<file path="config.mk">
export PLATFORM = asap7
export DESIGN_NAME = root_result_bcd
export DESIGN_NICKNAME = d
export VERILOG_FILES = /design/src/rtl/root_result_bcd.sv
export SDC_FILE = /design/constraint.sdc
export NUM_CORES = 1
export LEC_CHECK = 0
export BUFFER_PORTS_ARGS = -buffer_cell BUFx4_ASAP7_75t_R
export CAP_MARGIN = 10
export CORE_MARGIN = 1
export CORE_UTILIZATION = 40
export CORNER = BC
export CTS_CLUSTER_DIAMETER = 25
export DETAILED_ROUTE_END_ITERATION = 8
export GPL_ROUTABILITY_DRIVEN = 1
export HOLD_SLACK_MARGIN = 8.0
export PLACE_DENSITY = 0.63
export SETUP_SLACK_MARGIN = 20.0
export SYNTH_ARGS = -nofsm -noshare
export SYNTH_HDL_FRONTEND = slang
export SYNTH_SLANG_ARGS = --single-unit
</file>
<file path="constraint.sdc">
# times in ps, capacitances in fF
create_clock -name clk -period 390 [get_ports clk]
set_clock_uncertainty 15 [all_clocks]
set_input_delay 39 -clock clk [delete_from_list [all_inputs] [get_ports clk]]
set_output_delay 39 -clock clk [all_outputs]
set_load 0.5 [all_outputs]
</file>
<file path="src/rtl/root_result_bcd.sv">
// Converts one Q10.10 root result into packed BCD: 4 integer digits via double-dabble,
// FRAC_DIGITS truncated fraction digits via repeated multiply-by-10. One conversion in flight.
module root_result_bcd #(
    parameter int FRAC_DIGITS = 3
) (
    input  logic                       clk,
    input  logic                       rst_n,
    input  logic                       in_valid,
    input  logic [19:0]                in_data,
    output logic                       busy,
    output logic                       drop_err,
    output logic                       out_valid,
    output logic [15:0]                out_int_bcd,
    output logic [4*FRAC_DIGITS-1:0]   out_frac_bcd
);

    typedef enum logic [1:0] {
        ST_IDLE = 2'd0,
        ST_INT  = 2'd1,
        ST_FRAC = 2'd2,
        ST_DONE = 2'd3
    } state_t;

    localparam logic [3:0] LAST_FRAC = 4'(FRAC_DIGITS - 1);

    // Double-dabble correction: every nibble >= 5 gets +3 before the shift.
    function automatic logic [15:0] bcd_adjust(input logic [15:0] b);
        logic [15:0] r;
        r = b;
        for (int i = 0; i < 4; i++) begin
            if (b[4*i +: 4] >= 4'd5) begin
                r[4*i +: 4] = b[4*i +: 4] + 4'd3;
            end else begin
                r[4*i +: 4] = b[4*i +: 4];
            end
        end
        return r;
    endfunction

    state_t                     state_q, state_d;
    logic [3:0]                 cnt_q, cnt_d;
    logic [9:0]                 shreg_q, shreg_d;
    logic [15:0]                bcd_q, bcd_d;
    logic [9:0]                 acc_q, acc_d;
    logic [15:0]                frac_q, frac_d;
    logic                       drop_err_q, drop_err_d;
    logic                       out_valid_q, out_valid_d;
    logic [15:0]                out_int_q, out_int_d;
    logic [4*FRAC_DIGITS-1:0]   out_frac_q, out_frac_d;
    logic [13:0]                prod_s;
    logic [15:0]                adj_s;

    // Next-state and datapath for the conversion sequencer.
    always_comb begin
        state_d     = state_q;
        cnt_d       = cnt_q;
        shreg_d     = shreg_q;
        bcd_d       = bcd_q;
        acc_d       = acc_q;
        frac_d      = frac_q;
        out_valid_d = 1'b0;
        out_int_d   = 16'd0;
        out_frac_d  = '0;
        drop_err_d  = in_valid && (state_q != ST_IDLE);
        prod_s      = 14'd0;
        adj_s       = 16'd0;
        case (state_q)
            ST_IDLE: begin
                if (in_valid) begin
                    shreg_d = in_data[19:10];
                    acc_d   = in_data[9:0];
                    bcd_d   = 16'd0;
                    frac_d  = 16'd0;
                    cnt_d   = 4'd0;
                    state_d = ST_INT;
                end else begin
                    state_d = ST_IDLE;
                end
            end
            ST_INT: begin
                adj_s            = bcd_adjust(bcd_q);
                {bcd_d, shreg_d} = {adj_s[14:0], shreg_q, 1'b0};
                if (cnt_q == 4'd9) begin
                    cnt_d   = 4'd0;
                    state_d = ST_FRAC;
                end else begin
                    cnt_d = cnt_q + 4'd1;
                end
            end
            ST_FRAC: begin
                // Integer part of acc*10/1024 is the next decimal digit; the remainder carries on.
                prod_s = {4'd0, acc_q} * 14'd10;
                frac_d = {frac_q[11:0], prod_s[13:10]};
                acc_d  = prod_s[9:0];
                if (cnt_q == LAST_FRAC) begin
                    cnt_d   = 4'd0;
                    state_d = ST_DONE;
                end else begin
                    cnt_d = cnt_q + 4'd1;
                end
            end
            ST_DONE: begin
                // DONE lasts two cycles: load the outputs, then hold busy through the strobe cycle.
                if (out_valid_q) begin
                    state_d = ST_IDLE;
                end else begin
                    out_valid_d = 1'b1;
                    out_int_d   = bcd_q;
                    out_frac_d  = frac_q[4*FRAC_DIGITS-1:0];
                end
            end
            default: begin
                state_d = ST_IDLE;
            end
        endcase
    end

    // State and output registers with synchronous active-low reset.
    always_ff @(posedge clk) begin
        if (!rst_n) begin
            state_q     <= ST_IDLE;
            cnt_q       <= 4'd0;
            shreg_q     <= 10'd0;
            bcd_q       <= 16'd0;
            acc_q       <= 10'd0;
            frac_q      <= 16'd0;
            drop_err_q  <= 1'b0;
            out_valid_q <= 1'b0;
            out_int_q   <= 16'd0;
            out_frac_q  <= '0;
        end else begin
            state_q     <= state_d;
            cnt_q       <= cnt_d;
            shreg_q     <= shreg_d;
            bcd_q       <= bcd_d;
            acc_q       <= acc_d;
            frac_q      <= frac_d;
            drop_err_q  <= drop_err_d;
            out_valid_q <= out_valid_d;
            out_int_q   <= out_int_d;
            out_frac_q  <= out_frac_d;
        end
    end

    assign busy         = (state_q != ST_IDLE);
    assign drop_err     = drop_err_q;
    assign out_valid    = out_valid_q;
    assign out_int_bcd  = out_int_q;
    assign out_frac_bcd = out_frac_q;

endmodule
</file>
==> results of run 1 <==
==> cell usage after synthesis, drive strengths merged (6+ instances only) <==
cell,number,area (um^2)
AOI211,17,2.97
OR3,15,1.34
NOR2,27,2.36
OA211,23,2.68
OAI22,12,1.75
AOI21,6,0.700
AND3,31,2.71
DFFHQN,84,24.5
BUF,36,2.81
XNOR2,14,2.29
OA21,20,2.04
AO21,18,1.57
OAI21,8,0.933
INV,66,2.90
AO32,11,1.28
AND4,7,0.714
NAND2,32,2.86
AND2,30,2.62
==> worst reg2reg max path: stages (launching register included) <==
cell and delay [ps]:
DFFHQNx1 64, XOR2x2 31, AND2x2 17, FAx1 29
NOR2x1 15, AO22x1 22, AOI22x1 18, OA31x2 30
XNOR2x1 16, AO32x1 19
==> stage by stage <==
step	power, mW	instance area [um^2]
2_1_floorplan	0.932	63.1
5_1_grt	1.20	71.5
3_3_place_gp	0.959	68.8
3_5_place_dp	0.964	68.8
4_1_cts	1.17	71.2
6_report	1.16	71.5
==> worst max path at each step <==
stage	endpoint	slack, ps	cells after the start
2_1_floorplan	frac_q[2]$_SDFFE_PN0P_	124	10
3_3_place_gp	frac_q[2]$_SDFFE_PN0P_	106	9
3_5_place_dp	frac_q[2]$_SDFFE_PN0P_	103	9
4_1_cts	acc_q[8]$_SDFFE_PN0P_	106	9
5_1_grt	frac_q[2]$_SDFFE_PN0P_	95	9
6_report	frac_q[2]$_SDFFE_PN0P_	105	9
==> layout make-up <==
cell class / instances / area share (%)
multi-input cells: 299 / 46.0
flip-flops and latches: 84 / 34.2
repair buffers: 71 / 9.48
inverters: 66 / 4.06
well taps: 92 / 3.75
clock buffers: 12 / 1.94
clock inverters: 4 / 0.509
==> per-layer routing <==
layer	share of wire, %	up-vias
M4	7.3	33
M7	0	-
M2	41	2296
M5	3.1	0
M1	-	1721
M6	0	0
M3	48	166
==> kinds of logic (layout without fill, tap and decap cells) <==
group / after synthesis / after routing / synth area share, %
buffers and inverters: 102 / 153 / 9.05
AOI/OAI and AO/OA: 124 / 124 / 24.6
adders and majority gates: 4 / 4 / 1.06
xor gates and xnor gates: 19 / 19 / 4.89
DFF: 84 / 84 / 38.8
and+or+nand+nor: 152 / 152 / 21.6
==> registers in the layout, indices dropped and copies added (netlist names) <==
name and count:
bcd_q 16, out_int_bcd 16, frac_q 12, out_frac_bcd 12
acc_q 10, shreg_q 10, cnt_q 4, state_q 2
drop_err 1, out_valid 1
==> where the power goes <==
group          total, mW  switching [mW]  internal [mW]
sequential         0.469          0.0733          0.395
combinational      0.484           0.263          0.220
clock              0.212           0.120         0.0919
==> repair_timing <==
| item | CTS | global route |
|---|---|---|
| hold buffers | 9 | 5 |
| endpoints found under the setup margin | 0 | 0 |
| endpoints found under the hold margin | 7 | 5 |
==> qor.txt, run 1 <==
Worst-Skew Late Latency -> 49 ps
Top_reg_cell synth -> DFFHQNx1
HP Start -> in_data[8]
Fillcell total -> 817
Via count -> 4216
Root buf cell -> BUFx4
Longest Clk Path Bufs -> 2
Post-Route WL -> 1.07 mm
Flop2flop setup slack -> 105 ps
Slowest stage delay, CP -> 64 ps
Crit-path slowest cell -> DFFHQNx1
Grt ovf -> 0
Pins Over Slew Limit -> 0
Final worst path period share -> 73.2%
Detailed Place HPWL -> 751 um
R2R Path Start -> acc_q[3]$_SDFFE_PN0P_
CP startpoint -> acc_q[3]$_SDFFE_PN0P_
Total die area -> 212 um^2
Unrepaired setup endpoints after global routing -> false
Commonest non-fill, non-tap cell in the layout -> DFFHQNx1
Total CTS buffers -> 9
CP bufs+invs -> 0
Startpoint Class -> flop
Max FO, Critical Path -> 9
Slew HR -> 53.5%
Placer Congestion -> 0.533
Actual slew at the worst max-slew pin -> 149 ps
Diode count -> 0
Synthesized area per cell -> 0.130 um^2
Port Buffers -> 53
Final setup violation count -> 0
Avg Vias per Cell -> 6.71
Fin nets -> 556
DP Worst Slack -> 103 ps
Final setup margin -> 105 ps
Hold Path End -> acc_q[8]$_SDFFE_PN0P_
Critical path class -> flop to flop
Worst r2r dst -> frac_q[2]$_SDFFE_PN0P_
Avg WL per Cell -> 1.70 um
H-tree Lvls -> 3
CP cell instances -> XOR2x2 -> AND2x2 -> FAx1 -> NOR2x1 -> AO22x1 -> AOI22x1 -> OA31x2 -> XNOR2x1 -> AO32x1
Max-Cap Viols -> 0
Non-filler cells, final -> 628
Family with the most delay on the worst path -> compound AO/OA/AOI/OAI gates
Yosys cell types -> 39
Setup Buffers After CTS -> 0
Setup_tns -> 0 ps
Fin. Hold Viols -> 0
Vias in the first global route -> 3974
Mapped Cells -> 485
Req. time, crit path -> 416 ps
M3 WL -> 514 um
Most frequent cells in the layout -> DFFHQNx1, INVx1, BUFx4
GRT Total Usage -> 6.38%
Pwr dens -> 16300 mW/mm^2
Die W -> 14.6 um
Grt M4 use -> 2.14%
Worst hold margin -> 9.01 ps
Lkg Pwr -> 43.5 nW
# rows -> 46
Fin crit period -> 285 ps
CTS tree -> built
Wl on M2 -> 443 um
First-pass GRT wire length -> 1.77 mm
M2 Resource Use GR -> 14.1%
Die H -> 14.6 um
Worst hold stages -> 4
DR iter-0 viols -> 61
Remaining antenna violation count after routing -> 0
Placed Cells -> 598
Critical path arrival -> 311 ps
Share of cells above drive strength 1 -> 35.4%
Sequential Area -> 24.5 um^2
Mapped cell area -> 63.1 um^2
Area delta synth->final -> 13.3%
Initial Utilization -> 40.6%
Total clock sinks -> 84
GR Util M3 -> 12.4%
Max Fclk -> 3.51 GHz
Peak supply drop -> 0.00315 V
Worst hold path class -> primary input to flop
Iteration count of the initial detailed-routing pass -> 4
Critical path capture point type -> flop
Post_cts resized -> 0
Clock slew at reported path FFs -> 21 ps
Post-Syn Nets -> 510
Drt drc -> 0
Io pins -> 54
CORE AREA -> 156 um^2
Largest net degree at the start of global routing -> 56
Sequential share of the synthesized area -> 38.8%
Synth Register Bits -> 84
Area of the multi-input gates -> 32.9 um^2
Most Crowded Layer GR -> M2
Finished Core Util -> 46.0%
Ys async rst share -> 0%
Reg2Reg Depth -> 9
M4 wire length -> 78 um
Synthesis Warnings -> 1
Outcome -> finished clean
Power figures use the tool's default switching activity.
==> inputs of run 2 (changes only) <==
- ABC_AREA: unset -> 1
- PLACE_DENSITY: 0.63 -> 0.65
- clock period: 390 -> 260 ps (I/O delays scaled with it)
==> qor.txt, run 2 <==
Outcome -> finished clean (unchanged)
H-tree Lvls -> 3 (unchanged)
Worst r2r dst -> frac_q[2]$_SDFFE_PN0P_ (unchanged)
Synth Register Bits -> 84 (unchanged)
Non-filler cells, final -> 714 (was 628)
Actual slew at the worst max-slew pin -> 74.0 ps (was 149 ps)
Flop pwr share -> 34.2% (was 40.2%)
Flop2flop setup slack -> 32 ps (was 105 ps)
Synthesis Warnings -> 1 (unchanged)
Placer Congestion -> 0.514 (was 0.533)
Placed Cells -> 664 (was 598)
Top_reg_cell synth -> DFFHQNx1 (unchanged)
Via count -> 4251 (was 4216)
Vias in the first global route -> 4142 (was 3974)
Die W -> 14.6 um (about the same)
Final Cell Area -> 76.0 um^2 (was 71.5 um^2)
Switching portion of total power -> 37.1% (was 39.2%)
Unrepaired setup endpoints after global routing -> false (unchanged)
CORE AREA -> 156 um^2 (about the same)
Diode count -> 0 (unchanged)
Worst hold stages -> 5 (was 4)
Clock slew at reported path FFs -> 21 ps (about the same)
Top Layer Used -> M5 (unchanged)
CTS tree -> built (unchanged)
Pins Over Slew Limit -> 0 (unchanged)
Synth cell count leaders -> INVx1, DFFHQNx1, NAND2x1 (was DFFHQNx1, INVx1, AND3x1, NAND2x1, AND2x2)
DR iter-0 viols -> 79 (was 61)
Worst hold path class -> primary input to flop (unchanged)
Count leader, synth -> INVx1 (was DFFHQNx1)
Mapped cell area -> 63.6 um^2 (was 63.1 um^2)
Clock power share -> 22.1% (was 18.2%)
Combinational share of power -> 43.8% (was 41.5%)
Setup_tns -> 0 ps (unchanged)
Avg WL per Cell -> 1.46 um (was 1.70 um)
Post-Route WL -> 1.04 mm (was 1.07 mm)
Max-Cap Viols -> 0 (unchanged)
Req. time, crit path -> 284 ps (was 416 ps)
Worst-Skew Late Latency -> 49 ps (about the same)
Fin. Hold Viols -> 0 (unchanged)
Peak supply drop -> 0.00579 V (was 0.00315 V)
Lkg Pwr -> 48.8 nW (was 43.5 nW)
Startpoint Class -> flop (unchanged)
Fin nets -> 642 (was 556)
Root buf cell -> BUFx4 (unchanged)
Detailed Place HPWL -> 781 um (was 751 um)
Grt ovf -> 0 (unchanged)
# rows -> 46 (unchanged)
HP Start -> in_data[3] (was in_data[8])
Area delta synth->final -> 19.4% (was 13.3%)
M3 WL -> 485 um (was 514 um)
Critical path capture point type -> flop (unchanged)
DP Worst Slack -> 27.5 ps (was 103 ps)
Final setup margin -> 31.9 ps (was 105 ps)
Slew HR -> 76.9% (was 53.5%)
Port Buffers -> 53 (unchanged)
Commonest non-fill, non-tap cell in the layout -> INVx1 (was DFFHQNx1)
Remaining antenna violation count after routing -> 0 (unchanged)
Reg2Reg Depth -> 11 (was 9)
Yosys cell types -> 29 (was 39)
Wl on M2 -> 442 um (was 443 um)
CP startpoint -> acc_q[1]$_SDFFE_PN0P_ (was acc_q[3]$_SDFFE_PN0P_)
Most frequent cells in the layout -> INVx1, DFFHQNx1, BUFx4 (was DFFHQNx1, INVx1, BUFx4)
Total die area -> 214 um^2 (was 212 um^2)
P_int -> 1.22 mW (was 0.707 mW)
Hold Path End -> acc_q[3]$_SDFFE_PN0P_ (was acc_q[8]$_SDFFE_PN0P_)
Fin crit period -> 228 ps (was 285 ps)
Synthesized area per cell -> 0.120 um^2 (was 0.130 um^2)
Max Fclk -> 4.38 GHz (was 3.51 GHz)
Longest Clk Path Bufs -> 2 (unchanged)
Avg Vias per Cell -> 5.95 (was 6.71)
Iteration count of the initial detailed-routing pass -> 4 (unchanged)
Total clock sinks -> 84 (unchanged)
Largest net degree at the start of global routing -> 41 (was 56)
Critical path class -> flop to flop (unchanged)
Yosys top cell by area -> DFFHQNx1 (unchanged)
Max FO, Critical Path -> 4 (was 9)
Final setup violation count -> 0 (unchanged)
Post-Syn Nets -> 555 (was 510)
First-pass GRT wire length -> 1.78 mm (was 1.77 mm)
Pwr dens -> 25600 mW/mm^2 (was 16300 mW/mm^2)
Io pins -> 54 (unchanged)
Drt drc -> 0 (unchanged)
Placed inst area -> 70.9 um^2 (was 68.8 um^2)
Total CTS buffers -> 9 (unchanged)
R2R Path Start -> acc_q[1]$_SDFFE_PN0P_ (was acc_q[3]$_SDFFE_PN0P_)
Area share of the largest cell type after synthesis -> 38.5% (was 38.8%)
Critical path arrival -> 252 ps (was 311 ps)
Share of cells above drive strength 1 -> 36.2% (was 35.4%)
Sequential share of the synthesized area -> 38.5% (was 38.8%)
Mapped Cells -> 530 (was 485)
Initial Utilization -> 40.7% (was 40.6%)
Final worst path period share -> 87.7% (was 73.2%)
Die H -> 14.6 um (about the same)
Power Total -> 1.94 mW (was 1.16 mW)
Sw Pwr -> 0.720 mW (was 0.457 mW)
Ys async rst share -> 0% (unchanged)
GRT Total Usage -> 6.34% (was 6.38%)
M4 wire length -> 80 um (was 78 um)
Leading post-synthesis cells by cell area -> DFFHQNx1, NAND2x1, AND2x2 (was DFFHQNx1, AOI211x1, INVx1)
[run 2: power by group through the flow]
stage / Sequential, mW / Clock [mW] / Combinational (mW)
final: 0.664 / 0.429 / 0.850
after global routing: 0.668 / 0.447 / 0.890
after CTS: 0.663 / 0.433 / 0.850
after detailed placement: 0.683 / 0 / 0.831
after global placement: 0.682 / 0 / 0.826
after floorplan: 0.662 / 0 / 0.772
[run 2: layout make-up]
| cell class | count | area, um^2 |
|---|---|---|
| Clock inverter | 2 | 0.175 |
| Clock buffer | 14 | 2.38 |
| Timing Repair Buffer | 102 | 9.33 |
| Sequential cell | 84 | 24.5 |
| Tap cell | 92 | 2.68 |
| Multi-Input combinational cell | 317 | 32.3 |
| Fill cell | 786 | 80.3 |
| Inverter | 103 | 4.59 |
[run 2: how the worst max path moves through the flow]
stage                                         to
after global placement    frac_q[2]$_SDFFE_PN0P_
after detailed placement  frac_q[2]$_SDFFE_PN0P_
after floorplan           frac_q[2]$_SDFFE_PN0P_
after global routing      frac_q[2]$_SDFFE_PN0P_
after CTS                 frac_q[2]$_SDFFE_PN0P_
final                     frac_q[2]$_SDFFE_PN0P_
[run 2: worst max-delay path: stages, from the launching register on]
cell and delay [ps]:
DFFHQNx2 50, XOR2x2 32, NAND2x1 9, INVx1 10
FAx1 20, AOI21x1 15, AOI21x1 17, INVx2 11
NAND2x1 9, NAND3x1 11, NAND2x1 9, AOI21x1 9
[run 2: routing by layer]
| layer | GRT usage, % | vias to the layer above |
|---|---|---|
| M1 | - | 1831 |
| M2 | 14.5 | 2213 |
| M3 | 12.1 | 178 |
| M4 | 1.81 | 29 |
| M5 | 2.49 | 0 |
| M6 | 0 | 0 |
| M7 | 0 | - |
[run 2: per-stage QoR]
step,util (%),hold slack [ps]
final,48.6,9.79
after detailed placement,45.4,27.0
after global routing,48.6,8.68
after global placement,45.4,27.1
after CTS,48.6,8.21
after floorplan,-,11.0
[run 2: cells by family (layout without fill, tap and decap cells)]
kind of cell	after synthesis	after routing	synth area share (%)
and+or+nand+nor	172	172	24.6
buffers and inverters	129	221	10.8
AOI/OAI and AO/OA	128	128	21.6
DFF	84	84	38.5
xor gates and xnor gates	15	15	3.83
adders and majority gates	2	2	0.641
[run 2: repair_timing]
item / in CTS / in global routing
hold buffers: 33 / 0
resized for setup: 0 / 3
setup buffers: 0 / 1
hold endpoints to repair: 40 / 0
endpoints found under the setup margin: 0 / 2
==> inputs of run 3 (changes only) <==
- CELL_PAD_IN_SITES_DETAIL_PLACEMENT: unset -> 1
- CELL_PAD_IN_SITES_GLOBAL_PLACEMENT: unset -> 1
- PLACE_DENSITY: 0.65 -> unset
- PLACE_DENSITY_LB_ADDON: unset -> 0.1
==> qor.txt, run 3 (same netlist as run 2, synthesis figures left out) <==
Die H -> 14.6 um (unchanged)
Placed inst area -> 70.8 um^2 (was 70.9 um^2)
DP Worst Slack -> 27.8 ps (was 27.5 ps)
Worst hold path class -> primary input to flop (unchanged)
Share of cells above drive strength 1 -> 36.0% (was 36.2%)
Final worst path period share -> 88.5% (was 87.7%)
Total die area -> 214 um^2 (unchanged)
Diode count -> 0 (unchanged)
Post-Route WL -> 1.13 mm (was 1.04 mm)
Detailed Place HPWL -> 830 um (was 781 um)
Critical path class -> flop to flop (unchanged)
Commonest non-fill, non-tap cell in the layout -> INVx1 (unchanged)
M4 wire length -> 63 um (was 80 um)
Longest Clk Path Bufs -> 2 (unchanged)
First-pass GRT wire length -> 1.94 mm (was 1.78 mm)
P_int -> 1.22 mW (about the same)
Initial Utilization -> 40.7% (unchanged)
Placer Congestion -> 0.532 (was 0.514)
GRT Total Usage -> 6.94% (was 6.34%)
Max-Cap Viols -> 0 (unchanged)
Total clock sinks -> 84 (unchanged)
Total CTS buffers -> 9 (unchanged)
Critical path arrival -> 252 ps (about the same)
Drt drc -> 0 (unchanged)
Max Fclk -> 4.35 GHz (was 4.38 GHz)
# rows -> 46 (unchanged)
Slew HR -> 77.7% (was 76.9%)
Family with the most delay on the worst path -> flip-flops (unchanged)
Final setup margin -> 29.9 ps (was 31.9 ps)
Die W -> 14.6 um (unchanged)
DR iter-0 viols -> 24 (was 79)
Iteration count of the initial detailed-routing pass -> 4 (unchanged)
Fin crit period -> 230 ps (was 228 ps)
Fin nets -> 642 (unchanged)
Top Layer Used -> M5 (unchanged)
Startpoint Class -> flop (unchanged)
CORE AREA -> 156 um^2 (unchanged)
Reg2Reg Depth -> 11 (unchanged)
Actual slew at the worst max-slew pin -> 71.5 ps (was 74.0 ps)
Sw Pwr -> 0.717 mW (was 0.720 mW)
Peak supply drop -> 0.00514 V (was 0.00579 V)
Pins Over Slew Limit -> 0 (unchanged)
Fin. Hold Viols -> 0 (unchanged)
Avg Vias per Cell -> 6.01 (was 5.95)
CTS tree -> built (unchanged)
Vias in the first global route -> 4360 (was 4142)
Worst-Skew Late Latency -> 48 ps (was 49 ps)
Lkg Pwr -> 48.5 nW (was 48.8 nW)
Port Buffers -> 53 (unchanged)
Unrepaired setup endpoints after global routing -> false (unchanged)
Flop pwr share -> 34.4% (was 34.2%)
Pwr dens -> 25500 mW/mm^2 (was 25600 mW/mm^2)
Largest net degree at the start of global routing -> 41 (unchanged)
Crit-path slowest cell -> DFFHQNx2 (unchanged)
Switching portion of total power -> 37.0% (was 37.1%)
Grt ovf -> 0 (unchanged)
Clock slew at reported path FFs -> 20 ps (was 21 ps)
CP cell instances -> XOR2x2 -> NAND2x1 -> INVx1 -> FAx1 -> AOI21x1 -> AOI21x1 -> INVx2 -> NAND2x1 -> NAND3x1 -> NAND2x1 -> AOI21x1 (unchanged)
Critical path capture point type -> flop (unchanged)
Outcome -> finished clean (unchanged)
Avg WL per Cell -> 1.59 um (was 1.46 um)
Area delta synth->final -> 19.2% (was 19.4%)
Fillcell total -> 1084 (was 786)
Final setup violation count -> 0 (unchanged)
Critical path depth -> 11 (unchanged)
CP bufs+invs -> 2 (unchanged)
Clock power share -> 21.8% (was 22.1%)
Req. time, crit path -> 282 ps (was 284 ps)
Via count -> 4292 (was 4251)
Combinational share of power -> 43.9% (was 43.8%)
Slowest stage delay, CP -> 51 ps (was 50 ps)
H-tree Lvls -> 3 (unchanged)
Wl on M2 -> 493 um (was 442 um)
Root buf cell -> BUFx4 (unchanged)
Most frequent cells in the layout -> INVx1, DFFHQNx1, BUFx4 (unchanged)
Power Total -> 1.94 mW (about the same)
Io pins -> 54 (unchanged)
Final Cell Area -> 75.8 um^2 (was 76.0 um^2)
Max FO, Critical Path -> 4 (unchanged)
Remaining antenna violation count after routing -> 0 (unchanged)
M3 WL -> 544 um (was 485 um)
Worst hold stages -> 4 (was 5)
Setup_tns -> 0 ps (unchanged)
## run 3: cell types whose count changed in the layout (fill, tap and decap cells not counted)
cell | before | now
DFFHQNx1 | 81 | 82
INVx3 | 1 | 0
BUFx3 | 14 | 13
BUFx2 | 33 | 36
DFFHQNx2 | 3 | 2
BUFx24 | 2 | 1
BUFx12 | 2 | 4
INVx5 | 1 | 0
BUFx6f | 2 | 1
## run 3: final timing paths
| kind | from | endpoint | slack (ps) |
|---|---|---|---|
| worst max-delay path | acc_q[1]$_SDFFE_PN0P_ | frac_q[2]$_SDFFE_PN0P_ | 30 |
| worst min-delay path | in_data[13] | shreg_q[3]$_SDFFE_PN0P_ | 11 |
| worst max register to register | acc_q[1]$_SDFFE_PN0P_ | frac_q[2]$_SDFFE_PN0P_ | 30 |
| worst min register to register | frac_q[9]$_SDFFE_PN0P_ | out_frac_bcd[9]$_SDFF_PP0_ | 27 |
## run 3: metrics by stage
| step | hold WS (ps) | instances | util [%] |
|---|---|---|---|
| CTS | 9.67 | 714 | 48.5 |
| finish | 10.9 | 714 | 48.5 |
| detailed placement | 27.1 | 663 | 45.3 |
| global placement | 27.1 | 663 | 45.3 |
| global route | 8.87 | 714 | 48.5 |
| floorplan | 11.0 | 530 | - |
## run 3: repair_timing
action                     4_1_cts  5_1_grt
gates resized for setup          0        2
hold buffers                    35        0
setup buffers                    0        0
hold endpoints to repair        40        0
setup endpoints to repair        0        4
## run 3: layer usage
| metal | vias to the layer above | GRT usage [%] |
|---|---|---|
| M1 | 1830 | - |
| M2 | 2310 | 15.4 |
| M3 | 119 | 13.9 |
| M4 | 33 | 1.87 |
| M5 | 0 | 2.46 |
| M6 | 0 | 0 |
| M7 | - | 0 |
## run 3: worst min-delay path, stage by stage
cell	delay [ps]
BUFx2	10
BUFx4	17
AO21x1	14
OA211x2	21
## run 3: layout make-up
type | instances | area, um^2 | area share [%]
Inverter | 103 | 4.59 | 6.06
Timing Repair Buffer | 102 | 9.24 | 12.2
Clock buffer | 16 | 2.48 | 3.27
Sequential cell | 84 | 24.5 | 32.3
Tap cell | 92 | 2.68 | 3.54
Multi-Input combinational cell | 317 | 32.3 | 42.6
## run 3: power by group through the flow
stage                     clock, mW  combinational [mW]  sequential [mW]
after floorplan                   0               0.772            0.662
final                         0.421               0.850            0.665
after CTS                     0.428               0.856            0.665
after global routing          0.442               0.895            0.670
after detailed placement          0               0.834            0.684
after global placement            0               0.829            0.682
